`src/rtl/char_mem_ctrl_pkg.sv`:
```
// Shared types and default geometry for the text-mode character memory controller.
// Words are opaque 32-bit cells: ASCII [7:0], foreground [19:8], background [31:20].
package char_mem_ctrl_pkg;

    localparam int DEF_COLS   = 128;
    localparam int DEF_ROWS   = 32;
    localparam int DEF_ADDR_W = 12;
    localparam int DATA_W     = 32;

    // One-hot grant bit positions shared by the arbiter and the port mux
    localparam int GNT_CPU = 0;
    localparam int GNT_ENG = 1;

    typedef enum logic [1:0] {
        OP_NOP    = 2'd0,
        OP_CLEAR  = 2'd1,
        OP_SCROLL = 2'd2,
        OP_RSVD   = 2'd3
    } op_e;

    typedef enum logic [2:0] {
        ST_IDLE    = 3'd0,
        ST_CLR     = 3'd1,
        ST_SC_RD   = 3'd2,
        ST_SC_WR   = 3'd3,
        ST_SC_FILL = 3'd4
    } state_e;

    function automatic logic is_engine_op(input op_e op);
        return (op == OP_CLEAR) || (op == OP_SCROLL);
    endfunction

endpackage

```
`src/rtl/char_port_arb.sv`:
```
// Two-requester port arbiter: the CPU wins by default, the engine wins the cycle
// after a CPU grant, so each side gets at least every other cycle under contention.
module char_port_arb
    import char_mem_ctrl_pkg::*;
(
    input  logic       clk,
    input  logic       rst_n,
    input  logic       cpu_req,
    input  logic       eng_req,
    output logic [1:0] grant
);

    logic cpu_gnt_p1;
    logic eng_win;

    always_comb begin
        eng_win        = eng_req && (!cpu_req || cpu_gnt_p1);
        grant          = 2'b00;
        grant[GNT_ENG] = eng_win;
        grant[GNT_CPU] = cpu_req && !eng_win;
    end

    // Fairness bit: remembers whether the CPU owned the port last cycle
    always_ff @(posedge clk) begin
        if (!rst_n) begin
            cpu_gnt_p1 <= 1'b0;
        end else begin
            cpu_gnt_p1 <= grant[GNT_CPU];
        end
    end

endmodule

```
`src/rtl/char_mem_ctrl.sv`:
```
// Data-port controller for the character/colour memory: shares one port between
// CPU loads/stores and a clear / scroll-up-one-row engine.
module char_mem_ctrl
    import char_mem_ctrl_pkg::*;
#(
    parameter int COLS   = DEF_COLS,
    parameter int ROWS   = DEF_ROWS,
    parameter int ADDR_W = DEF_ADDR_W
) (
    input  logic              clk,
    input  logic              rst_n,
    input  logic              cpu_req,
    input  logic              cpu_we,
    input  logic [ADDR_W-1:0] cpu_addr,
    input  logic [DATA_W-1:0] cpu_wdata,
    output logic              cpu_ack,
    output logic [DATA_W-1:0] cpu_rdata,
    input  logic              cmd_valid,
    input  logic [1:0]        cmd_op,
    input  logic [DATA_W-1:0] cmd_fill,
    output logic              cmd_ready,
    output logic              busy,
    output logic              done,
    output logic [ADDR_W-1:0] mem_addr,
    output logic              mem_we,
    output logic [DATA_W-1:0] mem_wdata,
    input  logic [DATA_W-1:0] mem_rdata
);

    localparam logic [ADDR_W-1:0] LAST_PTR  = ADDR_W'(COLS * ROWS - 1);
    localparam logic [ADDR_W-1:0] FILL_BASE = ADDR_W'((ROWS - 1) * COLS);
    localparam logic [ADDR_W-1:0] ROW_STEP  = ADDR_W'(COLS);

    state_e            state;
    state_e            state_nxt;
    op_e               op;
    logic              cmd_acc;

    logic [ADDR_W-1:0] ptr;
    logic [ADDR_W-1:0] ptr_inc;
    logic [DATA_W-1:0] fill_q;
    logic [DATA_W-1:0] hold_q;
    logic [DATA_W-1:0] hold_eff;
    logic              eng_rd_p1;

    logic              eng_req;
    logic              eng_we;
    logic              eng_last;
    logic [ADDR_W-1:0] eng_addr;
    logic [DATA_W-1:0] eng_wdata;

    logic [1:0]        grant;
    logic              cpu_gnt;
    logic              eng_gnt;
    logic              ack_rd_p1;
    logic [ADDR_W-1:0] addr_q;
    logic [DATA_W-1:0] wdata_q;

    assign op        = op_e'(cmd_op);
    assign cmd_ready = (state == ST_IDLE);
    assign busy      = (state != ST_IDLE);
    assign cmd_acc   = cmd_valid && cmd_ready && is_engine_op(op);
    assign ptr_inc   = ptr + ADDR_W'(1);
    assign cpu_gnt   = grant[GNT_CPU];
    assign eng_gnt   = grant[GNT_ENG];

    // Read data from the previous cycle's engine read is forwarded straight into
    // the write, so an uncontended scroll needs no extra cycle per word.
    assign hold_eff  = eng_rd_p1 ? mem_rdata : hold_q;

    char_port_arb u_arb (
        .clk     (clk),
        .rst_n   (rst_n),
        .cpu_req (cpu_req),
        .eng_req (eng_req),
        .grant   (grant)
    );

    // Engine state register
    always_ff @(posedge clk) begin
        if (!rst_n) begin
            state <= ST_IDLE;
        end else begin
            state <= state_nxt;
        end
    end

    always_comb begin
        state_nxt = state;
        case (state)
            ST_IDLE: begin
                if (cmd_acc) begin
                    state_nxt = (op == OP_CLEAR) ? ST_CLR : ST_SC_RD;
                end
            end
            ST_CLR, ST_SC_FILL: begin
                if (eng_gnt && (ptr == LAST_PTR)) begin
                    state_nxt = ST_IDLE;
                end
            end
            ST_SC_RD: begin
                if (eng_gnt) begin
                    state_nxt = ST_SC_WR;
                end
            end
            ST_SC_WR: begin
                if (eng_gnt) begin
                    state_nxt = (ptr_inc == FILL_BASE) ? ST_SC_FILL : ST_SC_RD;
                end
            end
            default: state_nxt = ST_IDLE;
        endcase
    end

    always_comb begin
        eng_req   = (state != ST_IDLE);
        eng_we    = 1'b0;
        eng_last  = 1'b0;
        eng_addr  = ptr;
        eng_wdata = fill_q;
        case (state)
            ST_CLR, ST_SC_FILL: begin
                eng_we   = 1'b1;
                eng_last = (ptr == LAST_PTR);
            end
            ST_SC_RD: begin
                eng_addr = ptr + ROW_STEP;
            end
            ST_SC_WR: begin
                eng_we    = 1'b1;
                eng_wdata = hold_eff;
            end
            default: ;
        endcase
    end

    // Pointer advances only on granted engine writes
    always_ff @(posedge clk) begin
        if (!rst_n) begin
            ptr <= '0;
        end else if (cmd_acc) begin
            ptr <= '0;
        end else if (eng_gnt && eng_we) begin
            ptr <= ptr_inc;
        end
    end

    always_ff @(posedge clk) begin
        if (cmd_acc) begin
            fill_q <= cmd_fill;
        end
    end

    // Capture is unconditional in the cycle after an engine read, even when the
    // CPU owns the port that cycle, so the pending write never loses its data.
    always_ff @(posedge clk) begin
        if (!rst_n) begin
            eng_rd_p1 <= 1'b0;
            hold_q    <= '0;
        end else begin
            eng_rd_p1 <= eng_gnt && (state == ST_SC_RD);
            if (eng_rd_p1) begin
                hold_q <= mem_rdata;
            end
        end
    end

    always_ff @(posedge clk) begin
        if (!rst_n) begin
            done      <= 1'b0;
            cpu_ack   <= 1'b0;
            ack_rd_p1 <= 1'b0;
        end else begin
            done      <= eng_gnt && eng_last;
            cpu_ack   <= cpu_gnt;
            ack_rd_p1 <= cpu_gnt && !cpu_we;
        end
    end

    assign cpu_rdata = (cpu_ack && ack_rd_p1) ? mem_rdata : '0;

    // Port mux; with no grant the address and data hold their last values
    always_comb begin
        mem_we    = 1'b0;
        mem_addr  = addr_q;
        mem_wdata = wdata_q;
        if (cpu_gnt) begin
            mem_we    = cpu_we;
            mem_addr  = cpu_addr;
            mem_wdata = cpu_wdata;
        end else if (eng_gnt) begin
            mem_we    = eng_we;
            mem_addr  = eng_addr;
            mem_wdata = eng_wdata;
        end
    end

    always_ff @(posedge clk) begin
        if (!rst_n) begin
            addr_q  <= '0;
            wdata_q <= '0;
        end else begin
            addr_q  <= mem_addr;
            wdata_q <= mem_wdata;
        end
    end

endmodule

```
`config.mk`:
```
export PLATFORM = ihp-sg13g2
export DESIGN_NAME = char_mem_ctrl
export DESIGN_NICKNAME = d
export VERILOG_FILES = /design/src/rtl/char_mem_ctrl_pkg.sv /design/src/rtl/char_port_arb.sv /design/src/rtl/char_mem_ctrl.sv
export SDC_FILE = /design/constraint.sdc
export NUM_CORES = 1
export LEC_CHECK = 0
export BUFFER_PORTS_ARGS = -buffer_cell sg13g2_buf_2
export CAP_MARGIN = 20
export CORE_MARGIN = 24
export CORE_UTILIZATION = 45
export DETAILED_ROUTE_END_ITERATION = 6
export PLACE_DENSITY = 0.74
export REMOVE_ABC_BUFFERS = 1
export SETUP_SLACK_MARGIN = 0.4
export SKIP_LAST_GASP = 1
export SLEW_MARGIN = 40
export SYNTH_ARGS = -nofsm -noshare
export SYNTH_HDL_FRONTEND = slang
export SYNTH_HIERARCHICAL = 1
export SYNTH_SLANG_ARGS = --single-unit
```
`constraint.sdc`:
```
create_clock -name clk -period 4.1 [get_ports clk]
set_clock_uncertainty 0.2 [all_clocks]
set_input_delay 0.615 -clock clk [delete_from_list [all_inputs] [get_ports clk]]
set_output_delay 0.615 -clock clk [all_outputs]
set_load 0.01 [all_outputs]
```
---- Word-level counts from Yosys, hierarchy flattened ----
Cells that the tools add are included.
W data, S select, Z words.
storage, ports and cells
  bits in registers ....................... 127
  input port bits ......................... 115
  output and inout bits ................... 81
  word-level logic and storage cells ...... 65
operators by class
  $add $sub $neg .......................... 2
  equal/unequal tests ..................... 12
  muxes and demuxes ....................... 19
  bitwise logic cells ..................... 1
  reduce and logical (&&, ||, !) cells .... 21
operators with widths
  operator                 number
  $mux W32                 5
  $mux W12                 3
  $eq A12 B12 Y1 const B   2
  $mux W3                  5
  $add A12 B1 Y12 const B  1
  $add A12 B8 Y12 const B  1
  $pmux W3 S4              1
  $logic_and A1 B1 Y1      10
  $eq A3 B2 Y1 const B     2
  $ne A2 B2 Y1 const B     3
  $mux W1                  4
  $reduce_and A4 Y1        1
  $reduce_or A2 Y1         2
  $eq A3 B1 Y1 const B     1
  $eq A3 B3 Y1 const B     1
  $logic_not A1 Y1         3
  $logic_not A3 Y1         1
  $reduce_bool A3 Y1       1
  $reduce_or A3 Y1         1
  $eq A2 B1 Y1 const B     1
  $eq A2 B2 Y1 const B     1
  $logic_or A1 B1 Y1       2
  $mux W2                  1
  $ne A2 B1 Y1 const B     1
  $not A1 Y1               1

---- Depth between registers and ports, before layout ----
Gate-level depths: netlist (run 1).
  depth in word-level cells ............... 6
  gate-level depth with buffers ........... 12
  gate-level depth less buffers ........... 8

---- By module ----
The synthesis (run 1) kept the hierarchy.
by module, submodules not included
  module         times used  cells each  area an instance (µm²)  seq. area each (µm²)
  char_mem_ctrl  1           679         12322.2                 6221.6
  char_port_arb  1           8           114.3                   49.0

---- Worst setup path before layout (run 1) ----
No wires, ideal clock.
  path kind ............................... input to output
  start point ............................. in cpu_req
  end point ............................... out mem_addr[10]
  arrival time ............................ 1400 ps
  required time ........................... 3285 ps
  path slack .............................. 1885 ps
  stages .................................. 9
  path buffers ............................ 3
  path through ............................ nand2b_1 > and2_1 > buf_1 > buf_1 > inv_2 > buf_1 > nor2_1 > a221oi_1 > inv_1
between the ends
  word-level cells in the longest chain between the ends .. 6
  elaborated cells on any way between the ends .. 7
  those cells by class .................... 2 x mux; 5 x reduce/logical
ends and longest elaborated chain
  item                     line                  source
  start, declared          char_mem_ctrl.sv:12   input logic cpu_req,
  $logic_not A1 Y1 (*)     char_port_arb.sv:17   eng_win = eng_req && (!cpu_req || cpu_gnt_p1);
  $logic_or A1 B1 Y1 (*)   char_port_arb.sv:17
  $logic_and A1 B1 Y1 (*)  char_port_arb.sv:17
  named net u_arb.eng_win  char_port_arb.sv:14   logic eng_win;
  $logic_not A1 Y1         char_port_arb.sv:20   grant[GNT_CPU] = cpu_req && !eng_win;
  $logic_and A1 B1 Y1      char_port_arb.sv:20
  $mux W12 (*)             char_mem_ctrl.sv:187  if (cpu_gnt) begin
  end, declared            char_mem_ctrl.sv:24   output logic [ADDR_W-1:0] mem_addr,
The timed path passes the listed nets; every way through them passes the cells marked *.

---- Worst setup path after layout (run 1) ----
  start point ............................. reg state[1]
  end point ............................... out mem_wdata[23]
between the ends
  word-level cells in the longest chain between the ends .. 5
  elaborated cells on any way between the ends .. 8
  those cells by class .................... 1 x eq/ne; 3 x mux; 4 x reduce/logical
ends and longest elaborated chain
  item                                              line                  source
  start, declared                                   char_mem_ctrl.sv:34   state_e state;
  start signal, assigned                            char_mem_ctrl.sv:84   state <= state_nxt;
  branches (longest 4 deep; another with $mux W32)  --
  $mux W32 (*)                                      char_mem_ctrl.sv:187
  end, declared                                     char_mem_ctrl.sv:26   output logic [DATA_W-1:0] mem_wdata,
Mark *: on every way between the ends.

==> flow_summary.yaml, run 1 <==
critical_path:
  slowest_stage: "nand3b_1"
  cp_top_family: "buffers and inverters"
  required_ns: 3.28
  cp_common_cell: "buf_1"
  reg2reg_from: "state[1]$_SDFFE_PN0P_"
  crit_path_start_kind: "flip-flop"
  worst-setup-path-type: "reg2out"
  critical_path.cell_chain: "buf_1 > nand3b_1 > buf_1 > buf_1 > mux2_1 > nand2_1 > a22oi_1 > buf_2"
  cp-startpoint: "state[1]$_SDFFE_PN0P_"
  critical_path.endpoint_type: "primary output"
  path_buf_inv: 4
  critPathMaxStageDelay_ns: 0.52
  r2r_slack_ns: 1.90
  cp_max_fo: 8
  worst-path-stages: 8
  r2r_cells: 8
  worst_ep_arrival_time_ns: 2.25
detailed_routing:
  routed-via-count: 5380
  drtAntennaViolNets: 0
  drt_iter0_drc: 225
  route.final.wire_length_um: 27000
  dr_wl_metal3_um: 11900
  drc: 0
  vias_per_cell: 5.06
  wl_per_cell_um: 25.4
  first_pass_iters: 4
  wl_metal2_um: 14900
  wl_metal4_um: 251
global_route:
  grt_pass1_wl_um: 41000
  grt_pass1_vias: 5954
  antenna_found_initial: 0
  gr-total-overflow: 0
  grt_usage_pct: 7.95
  grt_max_degree: 17
clock_tree:
  numCtsBuffers: 49
  clk_pin_slew_worst_paths_ns: 0.02
  clock-root-buffer: "buf_8"
  clock_latency_ns: 0.36
  cts_tree: "built"
  cts_resized: 0
  ctsHoldBuffers: 0
  postCtsSetupBuffers: 0
  clock_path_buffers: 3
  h-tree-depth: 5
  cts_sinks: 128
min_path:
  hold_class: "reg2reg"
  min_path_cells: 1
  min_from: "fill_q[28]$_DFFE_PP_"
power:
  p_switching_w: 0.000773
  p_comb_share_pct: 13.1
  p_clk_share_pct: 39.0
  pwr-share-seq_pct: 47.8
  ir_worst_vdd_uv: 4330
  p_leak_nw: 776
  p_per_area_nw_per_um2: 252
  p_int_w: 0.00335
  sw_frac_of_total_pct: 18.8
floorplan:
  placementRows: 43
  die_area_um2: 45900
  pin_count: 196
  start_util_pct: 46.1
  dieHeight_um: 214
  die_w_um: 214
  coreArea_um2: 27000
  tap_cells: 0
timing:
  setup_tns_ns: 0
  hold_viol: 0
  fin_crit_sh_pct: 74.8
  drv_fanout: 1
  finalMaxSlewViolations: 0
  min_period_ns: 3.07
  max_freq_mhz: 326
  finalSetupViolations: 0
  rsz0062_at_grt: "no"
  tightest_slew_ns: 0.586
  max_slew_margin_pct: 76.6
  whs_ns: 0.115
synthesis:
  yosys_warnings: 4
  synth_area_um2: 12400
  seq_area_frac_synth_pct: 50.4
  ys_types: 36
  syn_area_per_cell_um2: 18.1
  synth_seq_cells: 128
  syn-instance-count: 687
cells_and_area:
  final_common_cell: "buf_2"
  fin_area_um2: 16300
  area_delta_synth_final_pct: 31.3
  antenna_cells: 0
  layout-drive-gt1-share_pct: 24.1
  mostFrequentLayoutCells: "buf_2 (195), dfrbpq_1 (128), tiehi (128)"
  nets: 1181
  register_area_um2: 6270
  multi_input_area_um2: 5150
  fillers: 1423
place:
  place_area_um2: 14800
  io_buffers: 195
  place_hpwl_um: 22100
  place.gp.congestion: 0.553
job:
  cap_viol_max_count: 0
outcome:
  violations: "fanout limit"
  status: "complete, but fails checks"
[worst register-to-register path, stage by stage (launching register included)]
cell and delay [ns]:
dfrbpq_1 0.20, buf_1 0.17, nand3b_1 0.52, buf_1 0.28, buf_1 0.22, mux2_1 0.19, nand2_1 0.07, a22oi_1 0.12
and2_1 0.11
[final timing paths]
path	to
worst min-delay path	fill_q[28]$_DFFE_PP_
worst min register to register	fill_q[28]$_DFFE_PP_
worst max register to register	wdata_q[23]$_SDFF_PN0_
worst max-delay path	mem_wdata[23]
[registers in the layout, summed over array words and instances (netlist names)]
name              count
ptr                  12
state                 3
ack_rd_p1             1
eng_rd_p1             1
done                  1
hold_q               32
fill_q               32
cpu_ack               1
wdata_q              32
addr_q               12
u_arb/cpu_gnt_p1      1
[layer usage]
layer,share of wire (%),track usage (%)
Metal2,55,19.5
Metal3,44,13.0
Metal5,0,0
Metal4,0.93,0
[kinds of logic (layout without fill, tap and decap cells)]
| logic type | count (synthesis) | count (layout) | synth area share (%) |
|---|---|---|---|
| compound gates | 108 | 108 | 8.55 |
| buf+inv | 100 | 351 | 8.05 |
| flops | 128 | 128 | 50.4 |
| mux | 96 | 96 | 14.0 |
| other cells | 2 | 128 | 0.117 |
| xor+xnor | 14 | 14 | 1.63 |
| simple gates | 239 | 239 | 17.2 |
[Yosys cell counts (all sizes together)]
cell,instances,share of area (%)
and3,3,0.31
xor2,9,1.1
o21ai,22,1.6
xnor2,5,0.58
nor2,18,1.1
nand2,58,3.4
a22oi,33,2.9
inv,41,1.8
mux2,96,14
dfrbpq,128,50
tiehi,2,0.12
or2,1,0.073
nand3b,3,0.31
nand4,9,0.79
and2,118,8.6
a21o,1,0.10
nor4,2,0.35
buf,59,6.2
a21oi,51,3.9
nand2b,7,0.55
nor2b,3,0.22
a221oi,1,0.12
nand3,10,0.73
and4,1,0.12
or3,4,0.41
nor3,2,0.20
[power by group through the flow]
stage	combinational (W)	sequential, W	clock, W
6_report	0.000540	0.00197	0.00161
5_1_grt	0.000602	0.00199	0.00169
4_1_cts	0.000545	0.00197	0.00163
3_5_place_dp	0.000541	0.00199	0
3_3_place_gp	0.000533	0.00198	0
2_1_floorplan	0.000351	0.00197	0
[layout make-up]
type                            count  share of cell area [%]
Inverter                           41                    1.38
Tie cell                          128                    5.69
Multi-Input combinational cell    457                    31.5
Timing Repair Buffer              261                    13.8
Clock buffer                       49                    9.21
Sequential cell                   128                    38.4
[per-stage QoR]
step	util [%]	total power, W	cells	setup WS [ns]
6_report	60.5	0.00412	1064	1.03
5_1_grt	60.5	0.00428	1064	0.828
4_1_cts	60.5	0.00415	1064	0.992
3_5_place_dp	54.9	0.00253	1015	1.40
3_3_place_gp	54.9	0.00251	1015	1.43
2_1_floorplan	-	0.00232	754	1.26
Note: power is estimated with default switching activity, not from simulation.
==> inputs of run 2 (changes only) <==
==> constraint.sdc (replaced) <==
create_clock -name clk -period 3.08 [get_ports clk]
set_clock_uncertainty 0.2 [all_clocks]
set_input_delay 0.462 -clock clk [delete_from_list [all_inputs] [get_ports clk]]
set_output_delay 0.462 -clock clk [all_outputs]
set_load 0.01 [all_outputs]
==> run 2 against run 1 <==
  * The run still ends with fanout limit unresolved
  * Combinational power increased by 35%
  * First-iteration DRC count increased by 5.3%
  * Sequential power increased by 33%
  * Worst hold slack got worse by 0.043 ns
  * Highest routed layer unchanged
==> flow_summary.yaml, run 2 (same netlist as run 1, synthesis figures left out) <==
outcome:
  status: "complete, but fails checks"
  violations: "fanout limit"
cells_and_area:
  layout-drive-gt1-share_pct: 25.2
  utilization_pct: 60.7
  area_delta_synth_final_pct: 31.8
  nets: 1185
  fillers: 1420
  fin_area_um2: 16400
  final_common_cell: "buf_2"
  stdcell_count: 1068
  antenna_cells: 0
  mostFrequentLayoutCells: "buf_2 (207), dfrbpq_1 (128), tiehi (128)"
  reg_top3: "fill_q x32, hold_q x32, wdata_q x32"
timing:
  hold_viol: 0
  max_freq_mhz: 400
  fin_crit_sh_pct: 81.1
  drv_fanout: 1
  max_slew_margin_pct: 82.2
  whs_ns: 0.0724
  finalMaxSlewViolations: 0
  rsz0062_at_grt: "yes"
  finalSetupViolations: 0
  tightest_slew_ns: 0.447
  min_period_ns: 2.50
  setup_tns_ns: 0
critical_path:
  critical_path.cell_chain: "nor3_2 > inv_1 > and2_2 > buf_2 > buf_2 > buf_1 > buf_2 > nand2_1 > a22oi_1 > buf_2"
  cp_common_cell: "buf_2"
  cp_max_fo: 8
  r2r_slack_ns: 1.00
  worst-setup-path-type: "reg2out"
  critPathMaxStageDelay_ns: 0.27
  crit_path_start_kind: "flip-flop"
  worst_ep_arrival_time_ns: 1.84
  slowest_stage: "dfrbpq_1"
  cp_top_family: "buffers and inverters"
  critical_path.endpoint_type: "primary output"
  path_buf_inv: 6
  required_ns: 2.42
place:
  place_area_um2: 14800
  io_buffers: 195
  place.gp.congestion: 0.552
  dpl.cell_count: 1016
  place_hpwl_um: 22400
floorplan:
  die_area_um2: 45900
  die_w_um: 214
  placementRows: 43
  tap_cells: 0
  dieHeight_um: 214
  coreArea_um2: 27000
  start_util_pct: 46.1
  pin_count: 196
global_route:
  grt_pass1_wl_um: 41700
  grt_usage_pct: 8.13
  antenna_found_initial: 0
  gr-total-overflow: 0
  grt_pass1_vias: 5939
  grt_max_degree: 17
clock_tree:
  clk_pin_slew_worst_paths_ns: 0.02
  clock-root-buffer: "buf_8"
  clock_path_buffers: 3
  cts_tree: "built"
  numCtsBuffers: 49
  clock_latency_ns: 0.36
  cts_sinks: 128
  h-tree-depth: 5
detailed_routing:
  vias_per_cell: 5.14
  drt_iter0_drc: 237
  drc: 0
  wl_per_cell_um: 25.9
  drtAntennaViolNets: 0
  route.final.wire_length_um: 27700
  first_pass_iters: 4
  routed-via-count: 5490
job:
  cap_viol_max_count: 0
power:
  p_per_area_nw_per_um2: 336
  ir_worst_vdd_uv: 7180
  p_leak_nw: 771
min_path:
  hold_class: "in2reg"
[run 2: changes by cell type in the layout (fill, tap and decap cells not counted), sizes merged]
cell,delta
buf,+3
dlygate4sd3,+1
[run 2: metal layers]
layer / GRT usage, % / routed length [um]
Metal3: 12.7 / 11800
Metal4: 0.0871 / 338
Metal5: 0 / 0
Metal2: 20.5 / 15500
[run 2: what timing repair did]
action	4_1_cts	5_1_grt
hold buffers	0	1
resized for setup	2	7
setup buffers	2	0
setup endpoints to repair	9	27
endpoints found under the hold margin	0	1
[run 2: stage by stage]
stage,total power [W],setup WS [ns]
2_1_floorplan,0.00308,0.393
3_3_place_gp,0.00335,0.671
3_5_place_dp,0.00337,0.595
4_1_cts,0.00554,0.403
5_1_grt,0.00572,0.382
6_report,0.00551,0.581
[run 2: final timing paths]
kind / from / endpoint / depth (start not counted)
max: state[0]$_SDFFE_PN0P_ / mem_wdata[9] / 10
min: cpu_req / u_arb/cpu_gnt_p1$_SDFF_PN0_ / 2
max reg2reg: state[0]$_SDFFE_PN0P_ / ptr[10]$_SDFFE_PP0P_ / 9
min reg2reg: fill_q[18]$_DFFE_PP_ / fill_q[18]$_DFFE_PP_ / 1
[run 2: power by group]
group	total (W)	internal (W)	switching, W
Clock	0.00215	0.00154	0.000618
Combinational	0.000731	0.000372	0.000359
Sequential	0.00262	0.00255	0.0000716
[run 2: layout make-up]
type	count	area (um^2)	share of cell area, %
flip-flops and latches	128	6270	38.3
repair buffers	265	2310	14.1
inverters	41	225	1.37
clock buffers	49	1500	9.18
multi-input cells	457	5150	31.4
tie cells	128	929	5.67
